## src/rtl/arbitro_pkg.sv

```systemverilog
// ============================================================================
//  Module      : arbitro_pkg
//  Description : Shared constants for the round-robin / fixed-priority arbiter
//  Revision    : 1.0 - initial release
// ============================================================================
`default_nettype none

package arbitro_pkg;

    localparam int             MODE_FIXED  = 0;
    localparam int             MODE_RR     = 1;
    localparam int             DEF_NUM_CH  = 4;
    localparam int             DEF_CH_W    = 2;
    localparam int             DEF_STATE_W = 4;
    localparam logic [3:0]     INIT_STATE  = 4'b0001;
    localparam int             CNT_W       = 8;

endpackage

`default_nettype wire

```

## src/rtl/arbitro_rr_prio_pick.sv

```systemverilog
// ============================================================================
//  Module      : prio_pick
//  Description : Rotating priority picker: lowest request at or after start
//  Revision    : 1.0 - initial release
// ============================================================================
`default_nettype none

module prio_pick #(
    parameter int N = 4,
    parameter int W = 2
) (
    input  logic [N-1:0] req,
    input  logic [W-1:0] start,
    output logic [N-1:0] gnt,
    output logic [W-1:0] idx,
    output logic         valid
);

    localparam logic [W:0] C_N = N[W:0];

    logic [2*N-1:0] w_dbl;
    logic [N-1:0]   w_rot;
    logic [W-1:0]   w_pos;
    logic [W:0]     w_sum;

    always_comb begin
        w_dbl = {req, req} >> start;
        w_rot = w_dbl[N-1:0];
        w_pos = '0;
        valid = 1'b0;
        for (int i = 0; i < N; i++) begin
            if (!valid && w_rot[i]) begin
                valid = 1'b1;
                w_pos = i[W-1:0];
            end
        end
        // Un-rotate: position in rotated vector is an offset from start
        w_sum = {1'b0, w_pos} + {1'b0, start};
        if (w_sum >= C_N)
            w_sum = w_sum - C_N;
        idx = w_sum[W-1:0];
        gnt = '0;
        if (valid)
            gnt[idx] = 1'b1;
    end

endmodule

`default_nettype wire

```

## src/rtl/arbitro_rr.sv

```systemverilog
// ============================================================================
//  Module      : arbitro_rr
//  Description : Input-FIFO pop arbiter with 1-cycle registered push/select
//  Revision    : 1.0 - initial release
// ============================================================================
`default_nettype none

module arbitro_rr #(
    parameter int                 NUM_CH     = arbitro_pkg::DEF_NUM_CH,
    parameter int                 CH_W       = arbitro_pkg::DEF_CH_W,
    parameter int                 STATE_W    = arbitro_pkg::DEF_STATE_W,
    parameter logic [STATE_W-1:0] INIT_STATE = arbitro_pkg::INIT_STATE,
    parameter int                 RR_MODE    = arbitro_pkg::MODE_RR
) (
    input  logic                  clk,
    input  logic                  reset,
    input  logic [STATE_W-1:0]    state,
    input  logic [NUM_CH-1:0]     empty_in,
    input  logic [NUM_CH-1:0]     empty_out,
    input  logic [NUM_CH-1:0]     almost_full,
    output logic [NUM_CH-1:0]     pop,
    output logic                  push,
    output logic [CH_W-1:0]       push_sel,
    output logic [2*NUM_CH-1:0]   empties,
    output logic                  grant_cnt_ov
);

    import arbitro_pkg::*;

    localparam logic [CH_W-1:0] C_LAST = CH_W'(NUM_CH - 1);

    logic [CH_W-1:0]   r_rr_ptr;
    logic [CNT_W-1:0]  r_cnt [NUM_CH];
    logic [CH_W-1:0]   w_start;
    logic [NUM_CH-1:0] w_gnt;
    logic [CH_W-1:0]   w_win;
    logic              w_valid;
    logic              w_block;
    logic              w_grant;
    logic              w_wrap;

    assign w_start = (RR_MODE == MODE_RR) ? r_rr_ptr : '0;

    prio_pick #(
        .N     (NUM_CH),
        .W     (CH_W)
    ) u_pick (
        .req   (~empty_in),
        .start (w_start),
        .gnt   (w_gnt),
        .idx   (w_win),
        .valid (w_valid)
    );

    // A stall or frozen FSM blocks new pops; any in-flight push still retires
    assign w_block = reset | (state == INIT_STATE) | (|almost_full);
    assign pop     = (w_block || !w_valid) ? '0 : w_gnt;
    assign w_grant = |pop;

    always_comb begin
        w_wrap = 1'b0;
        for (int i = 0; i < NUM_CH; i++)
            w_wrap = w_wrap | (pop[i] & (r_cnt[i] == {CNT_W{1'b1}}));
    end

    always_ff @(posedge clk or posedge reset) begin
        if (reset) begin
            push         <= 1'b0;
            push_sel     <= '0;
            empties      <= '0;
            r_rr_ptr     <= '0;
            grant_cnt_ov <= 1'b0;
            for (int i = 0; i < NUM_CH; i++)
                r_cnt[i] <= '0;
        end else begin
            push    <= w_grant;
            empties <= (state == INIT_STATE) ? '0 : {empty_out, empty_in};
            if (w_grant) begin
                push_sel <= w_win;
                if (RR_MODE == MODE_RR)
                    r_rr_ptr <= (w_win == C_LAST) ? '0 : w_win + 1'b1;
            end
            for (int i = 0; i < NUM_CH; i++)
                if (pop[i])
                    r_cnt[i] <= r_cnt[i] + 1'b1;
            grant_cnt_ov <= grant_cnt_ov | w_wrap;
        end
    end

endmodule

`default_nettype wire
```

## config.mk

```make
export PLATFORM = asap7
export DESIGN_NAME = arbitro_rr
export DESIGN_NICKNAME = d
export VERILOG_FILES = /design/src/rtl/arbitro_pkg.sv /design/src/rtl/arbitro_rr_prio_pick.sv /design/src/rtl/arbitro_rr.sv
export SDC_FILE = /design/constraint.sdc
export NUM_CORES = 1
export LEC_CHECK = 0
export BUFFER_PORTS_ARGS = -buffer_cell BUFx2_ASAP7_75t_R
export CAP_MARGIN = 30
export CORE_ASPECT_RATIO = 1.2
export CORE_MARGIN = 2
export CORE_UTILIZATION = 35
export CORNER = BC
export CTS_CLUSTER_SIZE = 25
export DETAILED_ROUTE_END_ITERATION = 8
export GPL_TIMING_DRIVEN = 0
export PLACE_DENSITY = 0.62
export SKIP_CTS_REPAIR_TIMING = 1
export SLEW_MARGIN = 20
export SYNTH_ARGS = -nofsm -noshare
export SYNTH_HDL_FRONTEND = slang
export SYNTH_HIERARCHICAL = 1
export SYNTH_MINIMUM_KEEP_SIZE = 0
export SYNTH_SLANG_ARGS = --single-unit
```

## constraint.sdc

```tcl
# times in ps, capacitances in fF
create_clock -name clk -period 300 [get_ports clk]
set_clock_uncertainty 10 [all_clocks]
set_input_delay 30 -clock clk [delete_from_list [all_inputs] [get_ports clk]]
set_output_delay 30 -clock clk [all_outputs]
set_load 5 [all_outputs]
```

-- Word level (Yosys, flattened, before mapping)
Cells that the tools add are included.
- bits in registers: 46
- latch bits: 0
- memory bits (writable): 0
- bits in read-only memories: 0
- input bits: 18
- memories kept: 0
- add/sub/neg operators: 7
- multiply operators: 0
- div/mod/pow operators: 0
- magnitude comparators: 3
- eq/ne operators: 6
- shifts and indexed selects: 1
- mux-type cells: 14
- bitwise logic cells: 11
- reductions and logical operators: 11
- operators with widths (kind ; count):
    adder 8 x 1 -> 8 bit, second input constant ; 4
    == test 8 bit, second input constant ; 4
    two-way mux 2 bit ; 4
    two-way mux 4 bit ; 2
    two-way mux 8 bit ; 1
    OR reduction 4 bit ; 2
    >> shifter 8 x 2 -> 4 bit ; 1
    two-way mux 1 bit ; 6
    bitwise OR 1 bit ; 6
    AND 1 bit ; 4
    == test 4 x 1 -> 1 bit, second input constant ; 1
    logical AND 1 bit ; 4
    zero test 1 bit ; 4
    inverter 4 bit ; 1
    adder 2 x 2 -> 3 bit ; 1
    greater-or-equal comparator 3 bit, second input constant ; 1
    < comparator 2 x 3 -> 1 bit, second input constant ; 1
    adder 2 x 1 -> 2 bit, second input constant ; 1
    demux 1 bit (select 2 bit) ; 1
    == test 2 bit, second input constant ; 1
    greater-or-equal comparator 2 x 1 -> 1 bit, second input constant ; 1
    subtractor 2 x 1 -> 2 bit, second input constant ; 1
    logical OR 1 bit ; 1

-- Depth between registers and ports, before layout
Gate-level depths: netlist of run 1.
- depth after elaboration: 26
- depth in mapped cells: 10
- mapped depth without buffers: 9

-- By module
Netlist of run 1, hierarchy kept.
- by module, submodules not included (module ; instances ; cells each ; area an instance (µm²) ; seq. area each (µm²)):
    arbitro_rr ; 1 ; 209 ; 33.869 ; 17.438
    prio_pick ; 1 ; 36 ; 3.907 ; 0.000

-- Worst setup path before layout of run 1
OpenSTA, ideal clock, no wires.
- path type: register -> register
- start: reg r_rr_ptr[0]
- end: reg r_cnt[15] in the netlist's numbering
- data arrival time: 217.6 ps
- required time: 275.3 ps
- setup slack: 57.7 ps
- stages on the path, launching flop included: 11
- path buffers: 1
- period minus slack after synthesis: 242.3 ps
- cells stage by stage: DFFASRHQNx1 > INVx1 > BUFx6f > INVx2 > OA22x2 > NOR2x1 > OA21x2 > INVx1 > OR3x1 > OR5x1 > XOR2x2
- word-level cells in the longest chain between the ends: 20
- elaborated cells between the ends (all ways): 27
- classes of those cells: add/sub (2); order compare (3); shift (1); mux (12); reduce/logical (9)
- ends and longest elaborated chain (what ; line ; source):
    start, declared ; arbitro_rr.sv:32 ; logic [CH_W-1:0] r_rr_ptr;
    start signal, assigned ; arbitro_rr.sv:81 ; r_rr_ptr <= (w_win == C_LAST) ? '0 : w_win + 1'b1;
    >> shifter 8 x 2 -> 4 bit ; arbitro_rr_prio_pick.sv:27 ; w_dbl = {req, req} >> start;
    two-way mux 1 bit ; arbitro_rr_prio_pick.sv:32 ; if (!valid && w_rot[i]) begin
    zero test 1 bit ; arbitro_rr_prio_pick.sv:32 ;
    logical AND 1 bit ; arbitro_rr_prio_pick.sv:32 ;
    two-way mux 1 bit ; arbitro_rr_prio_pick.sv:32 ;
    zero test 1 bit ; arbitro_rr_prio_pick.sv:32 ;
    logical AND 1 bit ; arbitro_rr_prio_pick.sv:32 ;
    two-way mux 1 bit ; arbitro_rr_prio_pick.sv:32 ;
    [5 not listed] ; n/a ;
    two-way mux 2 bit ; arbitro_rr_prio_pick.sv:39 ; if (w_sum >= C_N)
    < comparator 2 x 3 -> 1 bit (implied by the code) or greater-or-equal comparator 2 x 1 -> 1 bit (tied branches) ; arbitro_rr_prio_pick.sv:44 ; gnt[idx] = 1'b1;
    logical AND 1 bit (implied by the code) ; arbitro_rr_prio_pick.sv:44 ;
    two-way mux 1 bit (implied by the code) ; arbitro_rr_prio_pick.sv:44 ;
    demux 1 bit (select 2 bit) ; arbitro_rr_prio_pick.sv:44 ;
    two-way mux 4 bit (*) ; arbitro_rr_prio_pick.sv:43 ; if (valid)
    via w_gnt[2] ; arbitro_rr.sv:35 ; logic [NUM_CH-1:0] w_gnt;
    two-way mux 4 bit (*) ; arbitro_rr.sv:57 ; assign pop = (w_block || !w_valid) ? '0 : w_gnt;
    end signal, assigned by index ; arbitro_rr.sv:85 ; r_cnt[i] <= r_cnt[i] + 1'b1;
    end, declared ; arbitro_rr.sv:33 ; logic [CNT_W-1:0] r_cnt [NUM_CH];
Mark *: on every way through the listed nets, which the timed path passes. The rest lies on a longest branch.
A chain may end at the register's enable or synchronous reset.

-- Worst setup path in the final report of run 1
- start: reg r_rr_ptr[0]
- end: out pop[3]
- word-level cells in the longest chain between the ends: 20
- elaborated cells between the ends (all ways): 27
- classes of those cells: add/sub (2); order compare (3); shift (1); mux (12); reduce/logical (9)
- ends and longest elaborated chain (what ; line ; source):
    >> shifter 8 x 2 -> 4 bit ; arbitro_rr_prio_pick.sv:27 ;
    two-way mux 1 bit ; arbitro_rr_prio_pick.sv:32 ;
    zero test 1 bit ; arbitro_rr_prio_pick.sv:32 ;
    logical AND 1 bit ; arbitro_rr_prio_pick.sv:32 ;
    two-way mux 1 bit ; arbitro_rr_prio_pick.sv:32 ;
    zero test 1 bit ; arbitro_rr_prio_pick.sv:32 ;
    logical AND 1 bit ; arbitro_rr_prio_pick.sv:32 ;
    two-way mux 1 bit ; arbitro_rr_prio_pick.sv:32 ;
    [5 not listed] ; n/a ;
    two-way mux 2 bit ; arbitro_rr_prio_pick.sv:39 ;
    < comparator 2 x 3 -> 1 bit (implied by the code) or greater-or-equal comparator 2 x 1 -> 1 bit (tied branches) ; arbitro_rr_prio_pick.sv:44 ;
    logical AND 1 bit (implied by the code) ; arbitro_rr_prio_pick.sv:44 ;
    two-way mux 1 bit (implied by the code) ; arbitro_rr_prio_pick.sv:44 ;
    demux 1 bit (select 2 bit) ; arbitro_rr_prio_pick.sv:44 ;
    two-way mux 4 bit (*) ; arbitro_rr_prio_pick.sv:43 ;
    via w_gnt[3] ; arbitro_rr.sv:35 ;
    two-way mux 4 bit (*) ; arbitro_rr.sv:57 ;
    end, declared ; arbitro_rr.sv:21 ; output logic [NUM_CH-1:0] pop,
Marked as above.

==> impl_metrics.py, run 1 <==
metrics = {
    "run_status": {
        "status": "completed",
    },
    "critical_path": {
        "crit_family": "buffers and inverters",
        "crit_chain": "INVx1 -> BUFx6f -> INVx2 -> AOI21x1 -> OR2x2 -> AND3x1 -> BUFx2 -> AND3x2 -> BUFx2",
        "max_stage_delay_ps": 48,
        "worstSetupPathType": "register to output port",
        "end_kind": "output port",
        "r2r-end": "r_cnt[15]",
        "cp-start-kind": "register",
        "path_buf_inv": 5,
        "cp.arrival_ps": 244,
        "r2r-start": "r_rr_ptr[0]",
        "r2r_slack_ps": 42,
        "cp_slowest_cell": "DFFASRHQNx1",
        "crit_required_ps": 260,
        "reg2reg_depth": 10,
        "path_common_cell": "BUFx2",
        "worstPathMaxFanout": 10,
    },
    "pwr": {
        "p_sw_share_pct": 36.6,
        "finalPower_uw": 893,
        "seqPwrFrac_pct": 44.5,
        "switchingPower_uw": 327,
        "power.internal_uw": 567,
        "cellPowerDensity_nw_per_um2": 19200,
        "leakagePower_nw": 24.5,
        "clkPwrFrac_pct": 14.3,
        "p_comb_share_pct": 41.2,
        "worst_ir_drop_vdd_uv": 5160,
    },
    "cells_and_area": {
        "syn_to_final_growth_pct": 23.0,
        "final_layout_size_suffix_gt1_share_pct": 36.3,
        "nNetsFinal": 364,
        "fillCellCount": 546,
        "diodes": 0,
    },
    "detailed_routing": {
        "vias": 2486,
        "vias_per_cell": 5.79,
        "drtAntennaViolNets": 0,
        "first_pass_iters": 4,
        "wire_per_inst_um": 1.58,
        "drc": 0,
        "routed_wl_um": 679,
        "drt_iter0_markers": 92,
    },
    "placement": {
        "io_buffers": 33,
        "dp.final_hpwl_um": 501,
        "dp_slack_ps": 47.7,
        "gp_congestion": 0.530,
    },
    "logic_synthesis": {
        "synthXorXnorAreaFrac_pct": 14.2,
        "yosysSeqAreaShare_pct": 46.2,
        "synthesis.area_um2": 37.8,
        "ys.flop_type": "DFFASRHQNx1",
        "synth_top_area_share_pct": 46.2,
        "synth_area_leaders": "DFFASRHQNx1 46%, XNOR2x2 8.1%, INVx1 4.7%",
        "synth_comb_area_leader": "simple AND/OR/NAND/NOR gates",
        "synth_compound_area_share_pct": 8.03,
        "synthArstFlopShare_pct": 100,
        "synth_cells": 245,
        "yosys-top-cells-count": "46 x DFFASRHQNx1, 41 x INVx1, 19 x XNOR2x2",
        "yosys.area.top_type": "DFFASRHQNx1",
        "yosysMostFrequentCell": "DFFASRHQNx1",
        "yosys_warnings": 33,
        "yosys.area_share.adder_pct": 0,
        "ys_ff_latch": 46,
        "netlist-cell-type-count": 38,
        "synthSimpleGateAreaFrac_pct": 22.8,
        "syn-mean-instance-area_um2": 0.154,
    },
    "sta": {
        "setup_viol": 0,
        "worst_pin_slew_ps": 162,
        "fin_crit_ps": 284,
        "max_freq_ghz": 3.52,
        "fin_crit_sh_pct": 94.8,
        "fin_setup_tns_ps": 0,
        "finalHoldViolCount": 0,
        "rsz0062_at_grt": "false",
        "setup_slack_ps": 15.6,
        "maxSlewHeadroom_pct": 49.4,
        "maxSlewViolCount": 0,
    },
    "grt": {
        "grt_pass1_wl_um": 1090,
        "grt-ovfl-total": 0,
        "grt_max_degree": 47,
        "gr-usage-all-layers_pct": 4.09,
        "grt_pass1_vias": 2267,
    },
    "cts": {
        "clk_pin_slew_ps": 20,
        "cts_buffer_depth": 2,
        "cts.sinks": 46,
        "cts-root-buf": "BUFx4",
        "cts_tree": "built",
        "ctsHtreeMaxLevel": 2,
        "clk-insertion-delay-late_ps": 44,
        "cts_buffers": 5,
    },
    "floorplanning": {
        "die_h_um": 15.4,
        "die_w_um": 13.5,
        "dieArea_um2": 207,
        "io-pin-count": 34,
        "core_um2": 104,
        "std_cell_rows": 41,
        "start_util_pct": 36.3,
    },
    "run": {
        "drv_cap": 0,
    },
    "min_path": {
        "worstHoldPathType": "input pin to async pin",
    },
}
## metal layers
metal  up-vias  wire (µm)  GRT usage [%]  share of wire (%)
M7           -          0              0                  0
M6           0          0              0                  0
M2        1401        255           8.48                 38
M4          29         50           1.98                7.4
M5           0         39           1.87                5.7
M3          91        333           7.79                 49
M1         965          -              -                  -
## worst max-delay path by stage
| stage | slack [ps] | depth (start not counted) | from | endpoint |
|---|---|---|---|---|
| final | 16 | 9 | r_rr_ptr[0] | pop[3] |
| after global routing | 4 | 9 | r_rr_ptr[0] | pop[3] |
| after CTS | 15 | 9 | r_rr_ptr[0] | pop[3] |
| after detailed placement | 48 | 10 | r_rr_ptr[0] | r_cnt[15] |
| after global placement | 49 | 10 | r_rr_ptr[0] | r_cnt[15] |
| after floorplan | 58 | 10 | r_rr_ptr[0] | r_cnt[15] |
## power by group through the flow
stage	clock (mW)	combinational, mW	sequential [mW]
floorplan	0	0.325	0.395
global placement	0	0.361	0.404
detailed placement	0	0.364	0.405
CTS	0.131	0.365	0.398
global route	0.138	0.385	0.404
finish	0.128	0.368	0.398
## cells by family (layout without fill, tap and decap cells)
group | Yosys count | in the layout
xor+xnor | 33 | 33
flops | 46 | 46
simple gates | 84 | 84
buf+inv | 56 | 113
other cells | 1 | 46
compound gates | 25 | 25
## cell type report
class | instances | area (µm²) | area share (%)
inverter | 43 | 1.92 | 4.14
clock buffer | 5 | 0.510 | 1.10
timing repair buffer | 49 | 3.57 | 7.69
buffer | 13 | 1.36 | 2.92
tie | 46 | 2.01 | 4.33
clock inverter | 3 | 0.248 | 0.533
multi-input combinational | 142 | 17.0 | 36.6
sequential | 46 | 17.4 | 37.5
tap | 82 | 2.39 | 5.14
## metrics by stage
step	hold slack (ps)	std cells	area, µm²	util [%]
after floorplan	22.3	290	39.7	-
after global placement	29.1	405	44.5	42.8
after detailed placement	29.0	405	44.6	42.8
after CTS	-14.9	413	45.3	43.6
after global routing	8.19	429	46.5	44.7
final	8.54	429	46.5	44.7
## sequential cells by signal, indices dropped and copies added, names as in the netlist
register,cells
grant_cnt_ov,1
r_rr_ptr,2
push_sel,2
empties,8
r_cnt,32
push,1
## cell usage in the layout, fill, tap and decap left out, types with 2 or more instances in the layout
master       count
AND2x2           9
AND3x1           7
AND4x1          14
AND5x1           6
AO21x1           6
AOI21x1          7
BUFx2           52
BUFx3            5
BUFx4            5
BUFx6f           4
DFFASRHQNx1     46
INVx1           40
INVx2            3
INVx4            2
NAND2x1          2
NOR2x1           8
NOR3x1           4
OA21x2           5
OR2x2            3
OR3x1            8
OR4x1           14
OR5x1            3
TIEHIx1         46
XNOR2x1          6
XNOR2x2         19
XOR2x2           8
No activity file was read; power rests on OpenSTA's default activity.
==> run 2, diff against run 1 <==
- RECOVER_POWER: not set -> 50
==> impl_metrics.py, run 2 (synthesis results as in run 1) <==
metrics = {
    "critical_path": {
        "worstPathMaxFanout": 10,
        "r2r_slack_ps": 42,
        "worstSetupPathType": "register to output port",
        "reg2reg_depth": 10,
        "crit_required_ps": 260,
        "r2r-end": "r_cnt[15]",
        "cp.arrival_ps": 244,
        "end_kind": "output port",
        "r2r-start": "r_rr_ptr[0]",
        "cp-start-kind": "register",
    },
    "floorplanning": {
        "start_util_pct": 36.3,
        "io-pin-count": 34,
        "dieArea_um2": 207,
        "die_h_um": 15.4,
        "std_cell_rows": 41,
        "core_um2": 104,
        "die_w_um": 13.5,
    },
    "sta": {
        "maxSlewViolCount": 0,
        "setup_viol": 0,
        "fin_crit_sh_pct": 94.8,
        "fin_setup_tns_ps": 0,
        "max_freq_ghz": 3.52,
        "rsz0062_at_grt": "false",
        "worst_pin_slew_ps": 294,
        "maxSlewHeadroom_pct": 8.03,
        "fin_crit_ps": 284,
        "finalHoldViolCount": 0,
    },
    "cells_and_area": {
        "diodes": 0,
        "largest_register_ffs": 32,
        "layout_commonest_cell": "BUFx2",
        "most-common-layout-cells": "52 x BUFx2, 46 x DFFASRHQNx1, 46 x TIEHIx1, 41 x INVx1, 19 x XNOR2x2",
        "syn_to_final_growth_pct": 23.0,
        "top_register": "r_cnt",
        "reg_top3": "r_cnt (32), empties (8)",
        "fillCellCount": 545,
        "nNetsFinal": 364,
        "fin_area_um2": 46.5,
        "final_layout_size_suffix_gt1_share_pct": 36.0,
    },
    "placement": {
        "io_buffers": 33,
        "dp.final_hpwl_um": 501,
        "gp_congestion": 0.530,
        "place_area_um2": 44.6,
    },
    "grt": {
        "grt_max_degree": 47,
        "grt-ovfl-total": 0,
        "gr-usage-all-layers_pct": 4.09,
        "grt_pass1_vias": 2267,
        "grt_pass1_wl_um": 1090,
    },
    "detailed_routing": {
        "wire_per_inst_um": 1.58,
        "wl_m2_um": 255,
        "vias": 2486,
        "dr_wl_m4_um": 50,
        "routed_wl_um": 679,
        "vias_per_cell": 5.79,
        "drc": 0,
        "drtAntennaViolNets": 0,
        "first_pass_iters": 4,
        "dr_wl_m3_um": 333,
        "drt_iter0_markers": 92,
    },
    "cts": {
        "clk-insertion-delay-late_ps": 44,
        "cts_buffer_depth": 2,
        "ctsHtreeMaxLevel": 2,
        "cts_buffers": 5,
        "cts-root-buf": "BUFx4",
        "clk_pin_slew_ps": 20,
        "cts_tree": "built",
        "cts.sinks": 46,
    },
    "pwr": {
        "worst_ir_drop_vdd_uv": 5160,
        "cellPowerDensity_nw_per_um2": 19200,
        "leakagePower_nw": 24.4,
        "finalPower_uw": 894,
    },
    "min_path": {
        "hold_path_depth": 4,
        "worstHoldPathType": "input pin to register",
        "min-delay-start": "empty_out[2]",
        "min_to": "empties[6]",
    },
    "run_status": {
        "status": "completed",
    },
    "run": {
        "drv_cap": 0,
    },
}
==> run 2: changes by cell type in the layout (fill, tap and decap cells not counted) <==
cell / before / now
INVx1: 40 / 41
INVx2: 3 / 2
==> run 2: worst max-delay path by stage <==
stage	startpoint	end	slack [ps]
after floorplan	r_rr_ptr[0]	r_cnt[15]	58
after global placement	r_rr_ptr[0]	r_cnt[15]	49
after detailed placement	r_rr_ptr[0]	r_cnt[15]	48
after CTS	r_rr_ptr[0]	pop[3]	15
after global routing	r_rr_ptr[0]	pop[3]	4
final	r_rr_ptr[0]	pop[3]	16
==> run 2: critical path, cell delays in order (launching register included) <==
cell and delay (ps):
DFFASRHQNx1 48, INVx1 12, BUFx6f 16, INVx2 9, AOI21x1 8, OR2x2 15, AND3x1 17, BUFx2 23
AND3x2 28, BUFx2 21
==> run 2: metal layers <==
metal  vias up  part of all wire [%]  track usage (%)
M2        1401                    38             8.48
M4          29                   7.4             1.98
M3          91                    49             7.79
M6           0                     0                0
M1         965                     -                -
M7           -                     0                0
M5           0                   5.7             1.87
==> run 2: cell type report <==
cell class / instances / area [µm²] / area share (%)
Multi-Input combinational cell: 142 / 17.0 / 36.6
Timing Repair Buffer: 49 / 3.57 / 7.69
Clock buffer: 5 / 0.510 / 1.10
Clock inverter: 3 / 0.248 / 0.533
Inverter: 43 / 1.91 / 4.11
Tap cell: 82 / 2.39 / 5.15
Sequential cell: 46 / 17.4 / 37.5
Buffer: 13 / 1.36 / 2.92
Tie cell: 46 / 2.01 / 4.33
==> run 2: power by group <==
group,internal (mW),leakage [nW],switching [mW]
registers,0.328,5.72,0.0707
logic,0.194,18.2,0.175
clock network,0.0462,0.560,0.0813
==> run 2: through the flow <==
step	cells	setup slack [ps]	hold slack, ps	util [%]
2_1_floorplan	290	57.7	22.3	-
3_3_place_gp	405	48.6	29.1	42.8
3_5_place_dp	405	47.7	29.0	42.8
4_1_cts	413	15.3	-14.9	43.6
5_1_grt	429	4.23	8.19	44.7
6_report	429	15.6	9.88	44.7
==> run 3, diff against run 2 <==
- CELL_PAD_IN_SITES_DETAIL_PLACEMENT: not set -> 0
- CELL_PAD_IN_SITES_GLOBAL_PLACEMENT: not set -> 1
- PLACE_DENSITY: 0.62 -> 0.71
==> impl_metrics.py, run 3 (synthesis results as in run 1) <==
metrics = {
    "detailed_routing": {
        "drt_iter0_markers": 34,
        "vias_per_cell": 5.75,
        "first_pass_iters": 2,
        "routed_wl_um": 675,
        "drc": 0,
        "vias": 2468,
        "wire_per_inst_um": 1.57,
        "drtAntennaViolNets": 0,
    },
    "cells_and_area": {
        "fin_area_um2": 46.5,
        "syn_to_final_growth_pct": 23.0,
        "layout_commonest_cell": "BUFx2",
        "largest_register_ffs": 32,
        "diodes": 0,
        "fillCellCount": 567,
        "most-common-layout-cells": "52 x BUFx2, 46 x DFFASRHQNx1, 46 x TIEHIx1, 41 x INVx1, 19 x XNOR2x2",
        "nNetsFinal": 364,
        "reg_top3": "r_cnt (32), empties (8)",
        "top_register": "r_cnt",
        "fin_util_pct": 44.7,
        "final_layout_size_suffix_gt1_share_pct": 36.0,
    },
    "grt": {
        "grt_pass1_vias": 2271,
        "gr-usage-all-layers_pct": 4.04,
        "grt-ovfl-total": 0,
        "grt_max_degree": 47,
        "grt_pass1_wl_um": 1080,
    },
    "cts": {
        "cts_buffers": 5,
        "ctsHtreeMaxLevel": 2,
        "clk_pin_slew_ps": 21,
        "cts.sinks": 46,
        "cts_tree": "built",
        "cts_buffer_depth": 2,
        "cts-root-buf": "BUFx4",
        "clk-insertion-delay-late_ps": 44,
    },
    "sta": {
        "setup_slack_ps": 14.9,
        "finalHoldViolCount": 0,
        "setup_viol": 0,
        "maxSlewViolCount": 0,
        "worst_pin_slew_ps": 288,
        "maxSlewHeadroom_pct": 10.1,
        "fin_crit_ps": 285,
        "fin_setup_tns_ps": 0,
        "fin_crit_sh_pct": 95.0,
        "rsz0062_at_grt": "false",
        "max_freq_ghz": 3.51,
    },
    "critical_path": {
        "max_stage_delay_ps": 48,
        "worstSetupPathType": "register to output port",
        "worstPathMaxFanout": 10,
        "r2r-end": "r_cnt[15]",
        "reg2reg_depth": 10,
        "crit_chain": "INVx1 -> BUFx6f -> INVx2 -> AOI21x1 -> OR2x2 -> AND3x1 -> BUFx2 -> AND3x2 -> BUFx2",
        "cp.arrival_ps": 245,
        "startpoint": "r_rr_ptr[0]",
        "cp_slowest_cell": "DFFASRHQNx1",
        "end_kind": "output port",
        "crit_required_ps": 260,
        "r2r_slack_ps": 42,
        "r2r-start": "r_rr_ptr[0]",
        "cp-start-kind": "register",
        "path_common_cell": "BUFx2",
    },
    "placement": {
        "place_area_um2": 44.6,
        "io_buffers": 33,
        "dp.final_hpwl_um": 492,
        "gp_congestion": 0.523,
        "dp_slack_ps": 45.7,
    },
    "min_path": {
        "hold_path_depth": 4,
        "min_to": "empties[6]",
        "worstHoldPathType": "input pin to register",
        "min-delay-start": "empty_out[2]",
    },
    "floorplanning": {
        "core_um2": 104,
        "die_h_um": 15.4,
        "die_w_um": 13.5,
        "start_util_pct": 36.3,
        "io-pin-count": 34,
        "dieArea_um2": 207,
        "std_cell_rows": 41,
    },
    "pwr": {
        "leakagePower_nw": 24.4,
        "worst_ir_drop_vdd_uv": 4370,
        "cellPowerDensity_nw_per_um2": 19200,
    },
    "run_status": {
        "status": "completed",
    },
    "run": {
        "drv_cap": 0,
    },
}
## run 3: cell counts in the layout (fill, tap and decap cells not counted)
No cell type changed its count.
## run 3: metal layers
| metal | GRT usage (%) | vias up | wire, µm |
|---|---|---|---|
| M1 | - | 964 | - |
| M5 | 1.62 | 0 | 39 |
| M6 | 0 | 0 | 0 |
| M7 | 0 | - | 0 |
| M3 | 8.13 | 89 | 333 |
| M4 | 1.75 | 28 | 48 |
| M2 | 8.29 | 1387 | 255 |
## run 3: area by class of cell
class / instances / area (µm²) / share of cell area, %
Inverter: 43 / 1.91 / 4.11
Tie cell: 46 / 2.01 / 4.33
Tap cell: 82 / 2.39 / 5.15
Multi-Input combinational cell: 142 / 17.0 / 36.6
Buffer: 13 / 1.36 / 2.92
Clock inverter: 3 / 0.248 / 0.533
Timing Repair Buffer: 49 / 3.57 / 7.69
Sequential cell: 46 / 17.4 / 37.5
Clock buffer: 5 / 0.510 / 1.10
## run 3: how the worst max path moves through the flow
| stage | end | cells past startpoint |
|---|---|---|
| after floorplan | r_cnt[15] | 10 |
| after global placement | r_cnt[15] | 10 |
| after detailed placement | r_cnt[15] | 10 |
| after CTS | pop[3] | 9 |
| after global routing | pop[3] | 9 |
| final | pop[3] | 9 |
## run 3: worst max-delay path: cells and delay by family (launching register included)
| family | cells | cell delay (ps) |
|---|---|---|
| buf+inv | 5 | 80 |
| simple gates | 3 | 60 |
| compound gates | 1 | 8 |
| flops | 1 | 48 |
## run 3: per-stage QoR
stage,hold WS [ps],power (mW),cells
after global routing,7.26,0.926,429
after floorplan,22.3,0.720,290
after CTS,-15.4,0.895,413
after global placement,29.5,0.766,405
after detailed placement,29.8,0.767,405
final,9.90,0.893,429
## run 3: where the power goes
group | switching [mW] | total [mW] | internal [mW] | leakage [nW]
Combinational | 0.173 | 0.367 | 0.194 | 18.2
Sequential | 0.0699 | 0.397 | 0.328 | 5.72
Clock | 0.0823 | 0.129 | 0.0463 | 0.560
